==> src/rtl/mips_ctrl_pkg.sv <==
// rtl/mips_ctrl_pkg.sv - shared encodings for the multicycle MIPS control path
package mips_ctrl_pkg;

  // Sequencer states; codes are visible on the debug port
  typedef enum logic [2:0] {
    ST_FETCH  = 3'd0,
    ST_DECODE = 3'd1,
    ST_EXEC   = 3'd2,
    ST_MEM    = 3'd3,
    ST_WB     = 3'd4
  } state_e;

  // Instruction classes produced by mc_decode
  typedef enum logic [3:0] {
    IC_RTYPE   = 4'd0,
    IC_ORI     = 4'd1,
    IC_LUI     = 4'd2,
    IC_LW      = 4'd3,
    IC_SW      = 4'd4,
    IC_BEQ     = 4'd5,
    IC_J       = 4'd6,
    IC_JAL     = 4'd7,
    IC_ILLEGAL = 4'd8
  } iclass_e;

  // Opcodes (Instruction[31:26])
  localparam logic [5:0] OP_RTYPE = 6'b000000;
  localparam logic [5:0] OP_ORI   = 6'b001101;
  localparam logic [5:0] OP_LUI   = 6'b001111;
  localparam logic [5:0] OP_LW    = 6'b100011;
  localparam logic [5:0] OP_SW    = 6'b101011;
  localparam logic [5:0] OP_BEQ   = 6'b000100;
  localparam logic [5:0] OP_J     = 6'b000010;
  localparam logic [5:0] OP_JAL   = 6'b000011;

  // R-type function codes (Instruction[5:0])
  localparam logic [5:0] FN_ADDU = 6'b100001;
  localparam logic [5:0] FN_SUBU = 6'b100011;
  localparam logic [5:0] FN_OR   = 6'b100101;
  localparam logic [5:0] FN_SLT  = 6'b101010;

  // Next-PC select
  localparam logic [1:0] NPC_PC4    = 2'b00;
  localparam logic [1:0] NPC_BRANCH = 2'b01;
  localparam logic [1:0] NPC_JUMP   = 2'b10;

  // Register-file write-data select
  localparam logic [1:0] WD_ALU  = 2'b00;
  localparam logic [1:0] WD_DMEM = 2'b01;
  localparam logic [1:0] WD_PC   = 2'b10;

  // Register-file destination select
  localparam logic [1:0] GPR_RD  = 2'b00;
  localparam logic [1:0] GPR_RT  = 2'b01;
  localparam logic [1:0] GPR_R31 = 2'b10;

  // Immediate extender mode
  localparam logic [1:0] EXT_ZERO = 2'b00;
  localparam logic [1:0] EXT_SIGN = 2'b01;
  localparam logic [1:0] EXT_LUI  = 2'b10;

  // ALU operation
  localparam logic [1:0] ALU_ADD = 2'b00;
  localparam logic [1:0] ALU_SUB = 2'b01;
  localparam logic [1:0] ALU_OR  = 2'b10;
  localparam logic [1:0] ALU_SLT = 2'b11;

  // Extender mode implied by an instruction class
  function automatic logic [1:0] ext_op_of(input iclass_e c);
    case (c)
      IC_LW, IC_SW, IC_BEQ: ext_op_of = EXT_SIGN;
      IC_LUI:               ext_op_of = EXT_LUI;
      default:              ext_op_of = EXT_ZERO;
    endcase
  endfunction

endpackage

==> src/rtl/mc_decode.sv <==
// rtl/mc_decode.sv - op/funct to instruction class and illegal flag
module mc_decode
  import mips_ctrl_pkg::*;
(
  input  logic [5:0] op,
  input  logic [5:0] funct,
  output iclass_e    iclass,
  output logic [1:0] r_alu_op,
  output logic       illegal
);

  // Classify the instruction; R-type also yields its ALU operation
  always_comb begin
    iclass   = IC_ILLEGAL;
    r_alu_op = ALU_ADD;
    case (op)
      OP_RTYPE: begin
        case (funct)
          FN_ADDU: begin iclass = IC_RTYPE; r_alu_op = ALU_ADD; end
          FN_SUBU: begin iclass = IC_RTYPE; r_alu_op = ALU_SUB; end
          FN_OR:   begin iclass = IC_RTYPE; r_alu_op = ALU_OR;  end
          FN_SLT:  begin iclass = IC_RTYPE; r_alu_op = ALU_SLT; end
          default: iclass = IC_ILLEGAL;
        endcase
      end
      OP_ORI:  iclass = IC_ORI;
      OP_LUI:  iclass = IC_LUI;
      OP_LW:   iclass = IC_LW;
      OP_SW:   iclass = IC_SW;
      OP_BEQ:  iclass = IC_BEQ;
      OP_J:    iclass = IC_J;
      OP_JAL:  iclass = IC_JAL;
      default: iclass = IC_ILLEGAL;
    endcase
  end

  assign illegal = (iclass == IC_ILLEGAL);

endmodule

==> src/rtl/mc_sequencer.sv <==
// rtl/mc_sequencer.sv - five-state multicycle control FSM with retire counter
module mc_sequencer
  import mips_ctrl_pkg::*;
#(
  parameter int CNT_W = 32
)
(
  input  logic             clk,
  input  logic             rst,
  input  logic [5:0]       op,
  input  logic [5:0]       funct,
  input  logic             zero,
  input  logic             dm_ready,
  output logic             PCWr,
  output logic             IRWr,
  output logic             RFWr,
  output logic             DMWr,
  output logic [1:0]       NPCOp,
  output logic [1:0]       WDSel,
  output logic [1:0]       GPRSel,
  output logic             Bsel,
  output logic [1:0]       EXTOp,
  output logic [1:0]       ALUOp,
  output logic [2:0]       state,
  output logic             illegal,
  output logic [CNT_W-1:0] retire_cnt
);

  state_e     state_q;
  state_e     state_d;
  iclass_e    iclass;
  logic [1:0] r_alu_op;
  logic       dec_illegal;
  logic       retire;
  logic [1:0] alu_sel;
  logic       b_sel;
  logic [1:0] ext_sel;

  mc_decode u_decode (
    .op       (op),
    .funct    (funct),
    .iclass   (iclass),
    .r_alu_op (r_alu_op),
    .illegal  (dec_illegal)
  );

  assign state = state_q;

  // ALU-side controls per class; held unchanged from EXEC through WB
  always_comb begin
    alu_sel = ALU_ADD;
    b_sel   = 1'b0;
    ext_sel = ext_op_of(iclass);
    case (iclass)
      IC_RTYPE:     begin alu_sel = r_alu_op; b_sel = 1'b0; end
      IC_ORI:       begin alu_sel = ALU_OR;   b_sel = 1'b1; end
      IC_LUI:       begin alu_sel = ALU_OR;   b_sel = 1'b1; end
      IC_LW, IC_SW: begin alu_sel = ALU_ADD;  b_sel = 1'b1; end
      IC_BEQ:       begin alu_sel = ALU_SUB;  b_sel = 1'b0; end
      default:      begin alu_sel = ALU_ADD;  b_sel = 1'b0; end
    endcase
  end

  // Next state and datapath controls; everything forced low while in reset
  always_comb begin
    state_d = ST_FETCH;
    PCWr    = 1'b0;
    IRWr    = 1'b0;
    RFWr    = 1'b0;
    DMWr    = 1'b0;
    NPCOp   = NPC_PC4;
    WDSel   = WD_ALU;
    GPRSel  = GPR_RD;
    Bsel    = 1'b0;
    EXTOp   = EXT_ZERO;
    ALUOp   = ALU_ADD;
    illegal = 1'b0;
    retire  = 1'b0;
    if (!rst) begin
      case (state_q)
        ST_FETCH: begin
          IRWr    = 1'b1;
          PCWr    = 1'b1;
          NPCOp   = NPC_PC4;
          state_d = ST_DECODE;
        end
        ST_DECODE: begin
          EXTOp = ext_sel;
          case (iclass)
            IC_J: begin
              PCWr    = 1'b1;
              NPCOp   = NPC_JUMP;
              retire  = 1'b1;
              state_d = ST_FETCH;
            end
            IC_JAL: begin
              // PC already holds PC+4 from FETCH, so it is the link value
              PCWr    = 1'b1;
              NPCOp   = NPC_JUMP;
              RFWr    = 1'b1;
              GPRSel  = GPR_R31;
              WDSel   = WD_PC;
              retire  = 1'b1;
              state_d = ST_FETCH;
            end
            IC_ILLEGAL: begin
              illegal = dec_illegal;
              state_d = ST_FETCH;
            end
            default: state_d = ST_EXEC;
          endcase
        end
        ST_EXEC: begin
          ALUOp = alu_sel;
          Bsel  = b_sel;
          EXTOp = ext_sel;
          case (iclass)
            IC_BEQ: begin
              // Not-taken beq still retires; PC keeps the FETCH increment
              NPCOp   = NPC_BRANCH;
              PCWr    = zero;
              retire  = 1'b1;
              state_d = ST_FETCH;
            end
            IC_LW, IC_SW:             state_d = ST_MEM;
            IC_RTYPE, IC_ORI, IC_LUI: state_d = ST_WB;
            default:                  state_d = ST_FETCH;
          endcase
        end
        ST_MEM: begin
          ALUOp = alu_sel;
          Bsel  = b_sel;
          EXTOp = ext_sel;
          case (iclass)
            IC_SW: begin
              DMWr = 1'b1;
              if (dm_ready) begin
                retire  = 1'b1;
                state_d = ST_FETCH;
              end else begin
                state_d = ST_MEM;
              end
            end
            IC_LW:   state_d = dm_ready ? ST_WB : ST_MEM;
            default: state_d = ST_FETCH;
          endcase
        end
        ST_WB: begin
          ALUOp   = alu_sel;
          Bsel    = b_sel;
          EXTOp   = ext_sel;
          RFWr    = 1'b1;
          GPRSel  = (iclass == IC_RTYPE) ? GPR_RD : GPR_RT;
          WDSel   = (iclass == IC_LW) ? WD_DMEM : WD_ALU;
          retire  = 1'b1;
          state_d = ST_FETCH;
        end
        default: state_d = ST_FETCH;
      endcase
    end
  end

  // State register and retired-instruction counter
  always_ff @(posedge clk) begin
    if (rst) begin
      state_q    <= ST_FETCH;
      retire_cnt <= '0;
    end else begin
      state_q <= state_d;
      if (retire) begin
        retire_cnt <= retire_cnt + CNT_W'(1);
      end
    end
  end

endmodule
==> config.mk <==
export PLATFORM = ihp-sg13g2
export DESIGN_NAME = mc_sequencer
export DESIGN_NICKNAME = d
export VERILOG_FILES = /design/src/rtl/mips_ctrl_pkg.sv /design/src/rtl/mc_decode.sv /design/src/rtl/mc_sequencer.sv
export SDC_FILE = /design/constraint.sdc
export NUM_CORES = 1
export LEC_CHECK = 0
export BUFFER_PORTS_ARGS = -buffer_cell sg13g2_buf_1
export CAP_MARGIN = 10
export CELL_PAD_IN_SITES_DETAIL_PLACEMENT = 0
export CELL_PAD_IN_SITES_GLOBAL_PLACEMENT = 1
export CORE_MARGIN = 20
export CORE_UTILIZATION = 45
export DETAILED_ROUTE_END_ITERATION = 8
export PLACE_DENSITY_LB_ADDON = 0.05
export SYNTH_ARGS = -nofsm -noshare
export SYNTH_HDL_FRONTEND = slang
export SYNTH_HIERARCHICAL = 1
export SYNTH_SLANG_ARGS = --single-unit
==> constraint.sdc <==
create_clock -name clk -period 4.75 [get_ports clk]
set_clock_uncertainty 0.15 [all_clocks]
set_input_delay 0.2375 -clock clk [delete_from_list [all_inputs] [get_ports clk]]
set_output_delay 0.2375 -clock clk [all_outputs]
set_load 0.01 [all_outputs]
; After elaboration in Yosys (flattened, before gate mapping)
; Cells that the tools add are included.
[classes]
n_addsub = 1
eq_ne = 23
muxes = 50
reduce_logical = 13
[ops]
columns = cell, n
row1 = equality test 6 bit (second input constant), 6
row2 = adder 32 x 1 -> 32 bit (second input constant), 1
row3 = case mux 4 bit (8 select lines), 1
row4 = two-way mux 2 bit, 12
row5 = two-way mux 1 bit, 23
row6 = equality test 4 x 3 -> 1 bit (second input constant), 4
row7 = case mux 2 bit (2 select lines), 4
row8 = equality test 6 x 2 -> 1 bit (second input constant), 2
row9 = equality test 6 x 4 -> 1 bit (second input constant), 2
row10 = case mux 2 bit (3 select lines), 2
row11 = case mux 3 bit (2 select lines), 2
row12 = case mux 3 bit (4 select lines), 1
row13 = OR reduction 3 bit, 4
row14 = OR reduction 4 bit, 3
row15 = equality test 4 x 2 -> 1 bit (second input constant), 2
row16 = equality test 3 x 2 -> 1 bit (second input constant), 2
row17 = equality test 6 x 3 -> 1 bit (second input constant), 1
row18 = logical NOT 6 bit, 1
row19 = OR reduction 2 bit, 3
row20 = equality test 4 x 1 -> 1 bit (second input constant), 1
row21 = equality test 4 bit (second input constant), 1
row22 = logical NOT 4 bit, 1
row23 = two-way mux 4 bit, 1
row24 = case mux 1 bit (4 select lines), 1
row25 = other kinds (6), 6
[word_totals]
register_bits = 35

; Depth between registers and ports, before layout
; Gate-level depths: netlist of run 1.
[depth]
depth_word = 9
mapped_depth = 13
depth_no_buf = 9

; Hierarchy
; Netlist of run 1, hierarchy kept.
[by_module_without_submodules]
columns = module, n_inst, cells_each, area_per_inst_um2
row1 = mc_sequencer, 1, 271, 4115.0
row2 = mc_decode, 1, 39, 364.6

; Least setup slack after synthesis of run 1
; OpenSTA, ideal clock, no wires.
[synth_path]
kind = in2reg
from = input port op[2]
to = register retire_cnt[11]
setup_ns = 0.122
arrival_ns = 1.679
required_time_ns = 4.478
setup_slack_ns = 2.799
stages = 13
path_cell_list = nor2b_1 > a22oi_1 > a21oi_1 > o21ai_1 > buf_1 > buf_2 > nor2b_2 > and4_1 > a221oi_1 > buf_4 > buf_8 > nor4_1 > mux2_1
[synth_between]
elab_chain_len = 7
elab_cells_between_ends = 19
cone_classes = eq/ne (11) / mux (6) / reduce/logical (2)
[synth_lines]
columns = element, line
row1 = from (decl), mc_sequencer.sv:10  ; input logic [5:0] op,
row2 = "equality test 6 x 2 -> 1 bit, or another cell as far along", mc_decode.sv:16  ; case (op)
row3 = case mux 4 bit (8 select lines) (*), mc_decode.sv:16
row4 = named net iclass[3], mc_sequencer.sv:31  ; iclass_e iclass;
row5 = equality test 4 x 3 -> 1 bit, mc_sequencer.sv:89  ; case (iclass)
row6 = OR reduction 2 bit (no source line), n/a
row7 = two-way mux 1 bit, mc_sequencer.sv:89
row8 = case mux 1 bit (4 select lines) (*), mc_sequencer.sv:80  ; case (state_q)
row9 = two-way mux 1 bit (*), mc_sequencer.sv:79  ; if (!rst) begin
row10 = to (signal assigned), mc_sequencer.sv:171  ; retire_cnt <= retire_cnt + CNT_W'(1);
row11 = to (decl), mc_sequencer.sv:26  ; output logic [CNT_W-1:0] retire_cnt
; Mark *: on every way through the listed nets, which the timed path passes. The rest lies on a longest branch.
; A chain may end at the register's enable or synchronous reset.

; Worst setup path after layout of run 1
[layout_path]
from = input port op[2]
to = register retire_cnt[2]
; The elaborated chain is that of the path after synthesis.

==> impl_results.md, run 1 <==
- Rel. slew slack: 0.813
- Slowest CP cell: nor3_1
- CTS sink count: 35
- Commonest cells after routing, fill and taps aside: 82 x buf_1, 46 x nor2_1, 35 x dfrbpq_1, 35 x tiehi, 33 x inv_1
- Vias: 2299
- Clock Tree Buf Depth: 2
- DR iter-0 viols: 124
- Placement Setup Slack: 2360 ps
- Well Taps: 0
- Fraction of layout cells with a size suffix above 1: 0.0567
- Vias in the first global route: 2390
- Number of cells on the critical path: 11
- Sequential share of power: 0.689
- I/O pin cnt: 67
- WS Path Type: primary input to register
- Fill cell count: 548
- Logic pwr share: 0.058
- Initial DRT Pass Iterations: 4
- Post-route ant nets: 0
- Fin cells: 423
- Core box area: 9390 sq um
- Worst-Skew Late Latency: 240 ps
- Net Sw Power: 0.0000968 W
- Post-DP HPWL: 7.19 mm
- # DRC: 0
- Number of core rows: 25
- MaxCap Viol Count: 0
- Clock buffer count from CTS: 9
- Crit path buf inv count: 4
- Pin count of the biggest net entering global routing: 9
- Minimum clock period: 2190 ps
- Power share of the clock group: 0.253
- TNS Setup: 0 ps
- Syn Std Cell Area: 4480 sq um
- DR vias/cell: 5.43
- Required time of the critical path: 4720 ps
- Startpoint types: primary input
- Hold Crit Class: primary input to register
- Switching Share: 0.167
- Yosys cell types: 33
- Area grow syn2layout: 18.6%
- Max Freq: 456 MHz
- Actual slew at the worst max-slew pin: 469 ps
- RSZ-0062 raised after global routing: no
- Crit-path max FO: 8
- Power per standard cell area: 109 nW/um^2
- Family with the most delay on the worst path: simple AND/OR/NAND/NOR gates
- Top cell by count, worst path: buf_1
- Total power draw: 0.000579 W
- Yosys reg bits: 35
- R2R cell count: 5
- Setup WS post-layout: 2560 ps
- First-pass GRT wire length: 14.5 mm
- Cells after Synth: 310
- Setup violations, final: 0
- Commonest non-fill, non-tap cell in the layout: buf_1
- Setup bufs post-CTS: 0
- Cell chain of the critical path: buf_1, nor2b_1, a22oi_1, nor3_1, inv_1, and4_1, a221oi_1, buf_1, buf_1, nand3b_1, mux2_1
- Clock Tree Root: buf_4
- Die width: 140 um
- Global route total overflow: 0
- Internal cell power: 0.000482 W
- Post-CTS Hold Buffers: 0
- Initial antenna violation count: 0
- Critical path arrival: 2160 ps
- Period utilization: 0.461
- GP Congestion: 0.492
- # diodes: 0
- Final nets: 436
- Die area: 19500 sq um
- Initial Util: 0.477
- CTS tree: built
- H-tree depth: 3
- PortBufs: 66
- Mean post-synth cell area: 14.5 sq um
- Sequential area share after synthesis: 0.383
- Static Leak: 270 nW
- Die H: 140 um
- Max-fanout violation count: 0
- Post-cts sizing count: 0
- Max incr delay on CP: 390 ps
- VDD IR-drop max: 1280 uV
- CP endpoint kind: register
- Routed wire length: 8.93 mm
- Status: complete, no violations
- Max-slew violations: 0
- Inst Count DP: 409
- Yosys synthesis warning count: 4
- Hold Path Stages: 4
- Worst-path clk slew: 40 ps
- Final hold vios: 0
- GRT Total Usage: 0.0661
- WL per Instance: 21.1 um
-- registers in the layout, indices dropped and copies added, names as in the netlist --
| signal | cells |
|---|---|
| retire_cnt | 32 |
| state | 3 |
-- power by group through the flow --
stage | Clock [W] | Sequential, W | Combinational (W)
2_1_floorplan | 0 | 0.000404 | 0.0000226
3_3_place_gp | 0 | 0.000404 | 0.0000329
3_5_place_dp | 0 | 0.000404 | 0.0000328
4_1_cts | 0.000152 | 0.000399 | 0.0000329
5_1_grt | 0.000163 | 0.000399 | 0.0000383
6_report | 0.000146 | 0.000399 | 0.0000334
-- final timing paths --
path | start | to | slack, ps
worst max-delay path | op[2] | retire_cnt[2] | 2560
worst min-delay path | dm_ready | state[2] | 150
worst max register to register | retire_cnt[6] | retire_cnt[20] | 2990
worst min register to register | state[2] | state[2] | 160
-- tightest hold or removal path, cell delays in order --
cell and delay, ps:
buf_1 50, nand2_1 70, mux2_1 110, nor4_1 40
-- synthesized netlist by cell type --
library cell  number  area [sq um]
a21o_1             2          25.4
a21oi_1           11          99.8
a221oi_1           3          43.5
a22oi_1            4          43.4
and2_1             7          63.5
and3_1             1          12.7
and4_1             3          43.5
buf_1             11          79.8
buf_2              2          18.1
buf_4              3          43.5
buf_8              1          23.6
dfrbpq_1          35          1710
inv_1             28           152
mux2_1            28           508
nand2_1           18           131
nand2_2            2          21.8
nand2b_1           4          36.3
nand3_1           10          90.7
nand3b_1           2          25.4
nand4_1            5          54.4
nor2_1            46           334
nor2_2             3          32.7
nor2b_1           17           154
nor2b_2            1          12.7
nor3_1            20           181
nor4_1            13           142
nor4_2             7           152
o21ai_1           10          90.7
or2_1              5          45.4
or3_1              3          38.1
or3_2              2          29.0
tiehi              1          7.26
xnor2_1            2          29.0
-- metal layers --
metal   vias to the layer above  global-route usage  share of wire  routed length (um)
Metal5                        -                   0        0.00067                   6
Metal4                        2                   0          0.015                 138
Metal3                       34               0.104           0.43                3870
Metal2                      984               0.169           0.55                4910
Metal1                     1279                   -              -                   -
-- through the flow --
step	hold slack (ps)	util	cell area, sq um
2_1_floorplan	157	-	4730
3_3_place_gp	144	0.549	5160
3_5_place_dp	144	0.549	5160
4_1_cts	134	0.566	5310
5_1_grt	153	0.566	5310
6_report	151	0.566	5310
-- layout make-up --
cell class / instances / area (sq um) / area share
inverter: 28 / 152 / 0.0287
sequential: 35 / 1710 / 0.323
clock buffer: 9 / 131 / 0.0246
clock inverter: 5 / 27.2 / 0.00512
timing repair buffer: 82 / 595 / 0.112
multi-input combinational: 229 / 2440 / 0.459
tie: 35 / 254 / 0.0478
-- cell families after synthesis --
kind of cell | share of synthesized area
buffers and inverters | 0.0709
muxes | 0.113
xor gates and xnor gates | 0.00648
DFF | 0.383
other | 0.00162
AOI/OAI and AO/OA | 0.0676
and+or+nand+nor | 0.357
Note: power is estimated with default switching activity, not from simulation.
==> run 2: changes to the inputs <==
ABC_AREA = 1   (was unset)
CORE_UTILIZATION = 36   (was 45)
clock period = 1.8 ns   (was 4.75 ns; I/O delays follow)
==> impl_results.md, run 2 <==
- Rel. slew slack: 0.917 (+0.104)
- Global route total overflow: 0 (unchanged)
- Required time of the critical path: 1760 ps (-2960 ps)
- # diodes: 0 (unchanged)
- Post-DP HPWL: 7.72 mm (+7.3%)
- Die width: 147 um (+4.9%)
- Area grow syn2layout: 50.3%
- Final hold vios: 0 (unchanged)
- Family with the most delay on the worst path: simple AND/OR/NAND/NOR gates
- Final nets: 565 (+30%)
- Commonest cells after routing, fill and taps aside: 154 x buf_1, 42 x inv_1, 39 x nor2_1
- Die area: 21500 sq um (+10%)
- Vias: 2647 (+15%)
- Slowest CP cell: nor3_2
- Max FFs per register: 32 (unchanged)
- Clock buffer count from CTS: 9 (unchanged)
- Period utilization: 1.06
- Max-fanout violation count: 0 (unchanged)
- Hold Path Stages: 4 (unchanged)
- Wire length on Metal4: 217 um (+57%)
- Max-slew violations: 0 (unchanged)
- Synth Flop Type: dfrbpq_1
- Sequential area share after synthesis: 0.419 (+0.0365)
- H-tree depth: 3 (unchanged)
- MaxCap Viol Count: 0 (unchanged)
- Max incr delay on CP: 170 ps (-220 ps)
- Failing checks: setup timing
- Top reg by flops: retire_cnt
- Core box area: 10800 sq um (+15%)
- Number of core rows: 27 (+8.0%)
- Yosys synthesis warning count: 4 (unchanged)
- Setup violations, final: 15 (+15)
- Synth top area share: 0.419 (+0.0365)
- Internal cell power: 0.00129 W (+170%)
- VDD IR-drop max: 2000 uV (+56%)
- Yosys cell types: 24 (-27%)
- Clock Tree Buf Depth: 2 (unchanged)
- Cell chain of the critical path: buf_8, nor3_2, nand2_2, nor2b_2, nand2_2, nand2_2, nor2_2, nand2_2, nor2_2, nand3_1, nand2_2, buf_2, nand4_1, nor3_2, nand4_1, buf_2, buf_4, inv_2, nand3_1, buf_2, nand2_1, a21oi_2
- Worst-path clk slew: 40 ps (about the same)
- Design area: 6150 sq um (+16%)
- Synth area leader: dfrbpq_1
- Actual slew at the worst max-slew pin: 208 ps (-261 ps)
- Switching Share: 0.168 (+0.000523)
- Net Sw Power: 0.000259 W (+170%)
- First-pass GRT wire length: 16.6 mm (+14%)
- R2R cell count: 16 (+11)
- Setup WS post-layout: -116 ps (-2680 ps)
- Cells after Synth: 326 (+5.2%)
- Worst-Skew Late Latency: 220 ps (-20 ps)
- Vias in the first global route: 2780 (+16%)
- CTS sink count: 35 (unchanged)
- Wl on Metal2: 5.77 mm (+17%)
- Minimum clock period: 1920 ps
- Hold Crit Class: primary input to register
- Logic pwr share: 0.068 (+0.010)
- Die H: 147 um (+4.9%)
- Power share of the clock group: 0.249 (-0.004)
- Syn Std Cell Area: 4090 sq um (-8.7%)
- Routed wire length: 10.0 mm (+12%)
- Number of cells on the critical path: 22 (+11)
- Sequential share of power: 0.682 (-0.007)
- PortBufs: 66 (unchanged)
- Clock Tree Root: buf_4
- Status: finished, violations left
- WS Path Type: primary input to register
- Commonest cells in the netlist: 54 x nand2_1, 51 x nor2_1, 45 x inv_1
- DR iter-0 viols: 149 (+20%)
- Pin count of the biggest net entering global routing: 9 (unchanged)
- Yosys reg bits: 35 (unchanged)
- GP Congestion: 0.538 (+9.3%)
- Crit-path max FO: 5 (-3)
- Initial antenna violation count: 0 (unchanged)
- Crit path buf inv count: 6 (+2)
- Static Leak: 307 nW (+13%)
- CTS tree: built
- GRT Total Usage: 0.0672 (+0.00114)
- CP endpoint kind: register
- Placement Setup Slack: -420 ps (-2780 ps)
- Placed Area: 5330 sq um (+3.3%)
- # DRC: 0 (unchanged)
- Initial DRT Pass Iterations: 4 (unchanged)
- Commonest non-fill, non-tap cell in the layout: buf_1
- DR vias/cell: 4.80 (-12%)
- Mean post-synth cell area: 12.5 sq um (-13%)
- Startpoint types: primary input
- I/O pin cnt: 67 (unchanged)
- WL per Instance: 18.2 um (-14%)
- Count leader, synth: nand2_1
- Critical path arrival: 1880 ps (-280 ps)
- Fraction of layout cells with a size suffix above 1: 0.197 (+0.141)
- Top area cells in the synthesized netlist: dfrbpq_1 42%, nand2_1 9.6%, nor2_1 9.1%
- Post-route ant nets: 0 (unchanged)
- Well Taps: 0 (unchanged)
- Top cell by count, worst path: nand2_2
- RSZ-0062 raised after global routing: yes
- Post-Route Utilization: 0.568 (+0.00163)
- Max Freq: 522 MHz
- Metal3 WL: 4.06 mm (+4.9%)
- Initial Util: 0.378 (-0.0994)
- Power per standard cell area: 252 nW/um^2 (+130%)
-- run 2: cell count changes in the layout (fill, tap and decap cells not counted), moves of 16 or more --
cell | before | now
mux2_1 | 28 | 0
buf_1 | 82 | 154
nor2_2 | 3 | 19
nand2_2 | 2 | 18
buf_2 | 0 | 24
nand2_1 | 18 | 37
-- run 2: logic make-up (layout without fill, tap and decap cells) --
logic type | Yosys count | in the layout | share of synthesized area
AO/OA/AOI/OAI | 29 | 29 | 0.0643
XOR/XNOR | 3 | 3 | 0.0106
buffers and inverters | 55 | 247 | 0.0825
flip-flops | 35 | 35 | 0.419
other | 1 | 35 | 0.00177
AND/OR/NAND/NOR | 203 | 203 | 0.421
-- run 2: final cells by class --
cell class / count / area, sq um
clock buffer: 9 / 131
tie: 35 / 254
multi-input combinational: 235 / 2230
clock inverter: 5 / 27.2
inverter: 49 / 303
fill: 681 / 4680
timing repair buffer: 184 / 1480
sequential: 35 / 1720
-- run 2: worst paths after layout --
kind	startpoint	end	slack [ps]
worst max-delay path	op[4]	retire_cnt[19]	-120
worst min-delay path	dm_ready	state[1]	30
worst max register to register	state[2]	retire_cnt[19]	-20
worst min register to register	retire_cnt[31]	retire_cnt[31]	140
-- run 2: timing repair --
| item | in CTS | in global routing |
|---|---|---|
| pin swaps | 24 | 20 |
| endpoints found under the setup margin | 17 | 33 |
| resized for setup | 46 | 32 |
| endpoints found under the hold margin | 1 | 0 |
| setup buffers | 47 | 12 |
| hold buffers | 1 | 0 |
-- run 2: stage by stage --
stage               setup TNS, ps  std cells  total power [W]  hold slack (ps)
finish                      -1200        552          0.00155             26.7
CTS                          -369        557          0.00155             5.04
global placement            -5550        495          0.00115              122
global route                -4170        552          0.00161             27.8
floorplan                   -1010        360          0.00112             63.8
detailed placement          -6090        495          0.00115              127
-- run 2: power groups by stage --
stage | registers [W] | logic (W) | clock network, W
after global routing | 0.00105 | 0.000119 | 0.000437
after CTS | 0.00105 | 0.0000996 | 0.000401
after detailed placement | 0.00107 | 0.0000845 | 0
final | 0.00105 | 0.000106 | 0.000385
after global placement | 0.00107 | 0.0000837 | 0
after floorplan | 0.00107 | 0.0000507 | 0
-- run 2: worst min-delay path, cell delays in order --
cell     delay [ps]
buf_1            80
o21ai_1          70
nand3_1          70
nand2_1          60
-- run 2: per-layer routing --
layer,track usage,up-vias,part of all wire
Metal1,-,1487,-
Metal2,0.179,1119,0.57
Metal3,0.0989,41,0.40
Metal4,0.00150,0,0.022
Metal5,0,-,0
==> run 3: changes to the inputs <==
CORE_MARGIN = 18   (was 20)
==> impl_results.md, run 3 (synthesized netlist as in run 2, its figures left out) <==
- Slowest CP cell: nor3_2
- I/O pin cnt: 67 (unchanged)
- Number of core rows: 27 (unchanged)
- Worst-path clk slew: 40 ps (about the same)
- Startpoint types: primary input
- Minimum clock period: 1910 ps (-10.1 ps)
- CP endpoint kind: output pin
- Failing checks: setup timing
- Clock Tree Buf Depth: 2 (unchanged)
- PortBufs: 66 (unchanged)
- Post-route ant nets: 0 (unchanged)
- Worst-Skew Late Latency: 220 ps (about the same)
- Die area: 20300 sq um (-5.4%)
- Commonest non-fill, non-tap cell in the layout: buf_1
- Total power draw: 0.00156 W (+0.89%)
- Critical Path Source: op[3]
- Top reg by flops: retire_cnt
- Die width: 143 um (-2.7%)
- Setup violations, final: 14 (-1)
- Vias in the first global route: 2688 (-3.3%)
- Global route total overflow: 0 (unchanged)
- GRT Total Usage: 0.0677 (+0.000500)
- Worst Hold End: state[0]
- CTS tree: built
- Initial Util: 0.378 (unchanged)
- Initial antenna violation count: 0 (unchanged)
- VDD IR-drop max: 2080 uV (+4.0%)
- Post-Route Utilization: 0.579 (+0.0111)
- Clock buffer count from CTS: 9 (unchanged)
- CTS sink count: 35 (unchanged)
- Max incr delay on CP: 120 ps (-50 ps)
- H-tree depth: 3 (unchanged)
- Critical path arrival: 1670 ps (-210 ps)
- Clock Tree Root: buf_4
- Max FFs per register: 32 (unchanged)
- Final hold vios: 0 (unchanged)
- Power per standard cell area: 249 nW/um^2 (-1.0%)
- RR Endpoint: retire_cnt[25]
- Fraction of layout cells with a size suffix above 1: 0.211 (+0.0132)
- Crit path buf inv count: 13 (+7)
- Top Metal Used: Metal4
- Crit-path max FO: 4 (-1)
- Routed wire length: 9.80 mm (-2.4%)
- Vias: 2619 (-1.1%)
- Hold Crit Class: primary input to register
- Placement Setup Slack: -428 ps (-8.60 ps)
- Rel. slew slack: 0.916 (about the same)
- # diodes: 0 (unchanged)
- TNS Setup: -877 ps (+326 ps)
- Post-DP HPWL: 7.55 mm (-2.1%)
- RSZ-0062 raised after global routing: yes
- Metal3 WL: 4.17 mm (+2.6%)
- Top cell by count, worst path: buf_2
- Family with the most delay on the worst path: buffers and inverters
- Inst Count DP: 499 (+0.81%)
- Die H: 143 um (-2.7%)
- Core box area: 10800 sq um (unchanged)
- Required time of the critical path: 1560 ps (-200 ps)
- Commonest cells after routing, fill and taps aside: 150 x buf_1, 43 x inv_1, 38 x nor2_1
- R2R cell count: 14 (-2)
- First-pass GRT wire length: 15.6 mm (-5.6%)
- Actual slew at the worst max-slew pin: 210 ps (+2.03 ps)
- Max-slew violations: 0 (unchanged)
- Well Taps: 0 (unchanged)
- Final nets: 559 (-1.1%)
- Wire length on Metal4: 69 um (-68%)
- DR vias/cell: 4.80 (about the same)
- R2R Path Start: state[0]
- WL per Instance: 18.0 um (-1.4%)
- WS Path Type: primary input to output pin
- Status: finished, violations left
- Worst reg-to-reg setup slack: 20 ps (+40 ps)
- Max Freq: 525 MHz (+0.53%)
- Initial DRT Pass Iterations: 4 (unchanged)
- GP Congestion: 0.531 (-1.4%)
- Area grow syn2layout: 53.2%
- Hold Path Stages: 4 (unchanged)
- Pin count of the biggest net entering global routing: 9 (unchanged)
- Static Leak: 308 nW (+0.31%)
- Hold_sp: dm_ready
- Max-fanout violation count: 0 (unchanged)
- # DRC: 0 (unchanged)
- Setup WS post-layout: -106 ps (+10.1 ps)
- Fin cells: 546 (-1.1%)
- Period utilization: 1.06 (-0.00561)
- DR iter-0 viols: 82 (-45%)
- Cell chain of the critical path: buf_8, nor2_2, nand3_1, buf_1, buf_2, a21oi_2, nand2_2, nand2_2, buf_2, buf_2, buf_2, buf_1, buf_1, buf_1, buf_1, buf_2, buf_8, nand3_1, nor3_2, buf_2
- MaxCap Viol Count: 0 (unchanged)
- Number of cells on the critical path: 20 (-9.1%)
- Wl on Metal2: 5.56 mm (-3.5%)
==> run 3: cell types whose count changed in the layout (fill, tap and decap cells not counted), moves of 2 or more <==
cell	change
buf_16	+2
a21oi_2	+2
nor3_2	+6
buf_8	+2
inv_2	-2
buf_1	-4
a21oi_1	-2
nor3_1	-6
buf_2	-7
==> run 3: layout make-up <==
cell class / instances / area, sq um
clock buffers: 9 / 131
repair buffers: 178 / 1540
inverters: 49 / 305
multi-input cells: 235 / 2290
flip-flops and latches: 35 / 1710
fillers: 662 / 4560
clock inverters: 5 / 27.2
tie cells: 35 / 254
==> run 3: layer usage <==
layer / vias to the layer above / track usage
Metal5: - / 0
Metal3: 24 / 0.106
Metal2: 1115 / 0.172
Metal1: 1480 / -
Metal4: 0 / 0
==> run 3: worst max-delay path by stage <==
stage | end | slack [ps]
2_1_floorplan | retire_cnt[28] | -180
3_3_place_gp | retire_cnt[19] | -360
3_5_place_dp | retire_cnt[31] | -430
4_1_cts | retire_cnt[18] | -100
5_1_grt | retire_cnt[28] | -290
6_report | illegal | -110
==> run 3: worst reg2reg max path, delay by kind of cell (launching register included) <==
kind | cells | stage delay, ps
and+or+nand+nor | 10 | 950
buffers and inverters | 3 | 300
DFF | 1 | 210
AOI/OAI and AO/OA | 1 | 60
==> run 3: report_power, final <==
| part | internal [W] | total [W] | switching (W) |
|---|---|---|---|
| combinational | 0.0000579 | 0.000126 | 0.0000678 |
| sequential | 0.00105 | 0.00105 | 0.00000195 |
| clock | 0.000191 | 0.000379 | 0.000187 |
==> run 3: repair_timing <==
item                                    CTS  global route
pin swaps                                19            38
gates resized for setup                  40            55
hold buffers                              1             0
hold endpoints to repair                  1             0
setup buffers                            30            14
endpoints found under the setup margin   17            30
==> run 3: stage by stage <==
step,hold WS (ps),instance area (sq um)
after detailed placement,136,5370
final,8.97,6270
after CTS,1.60,5960
after floorplan,63.8,4360
after global placement,123,5370
after global routing,9.72,6270
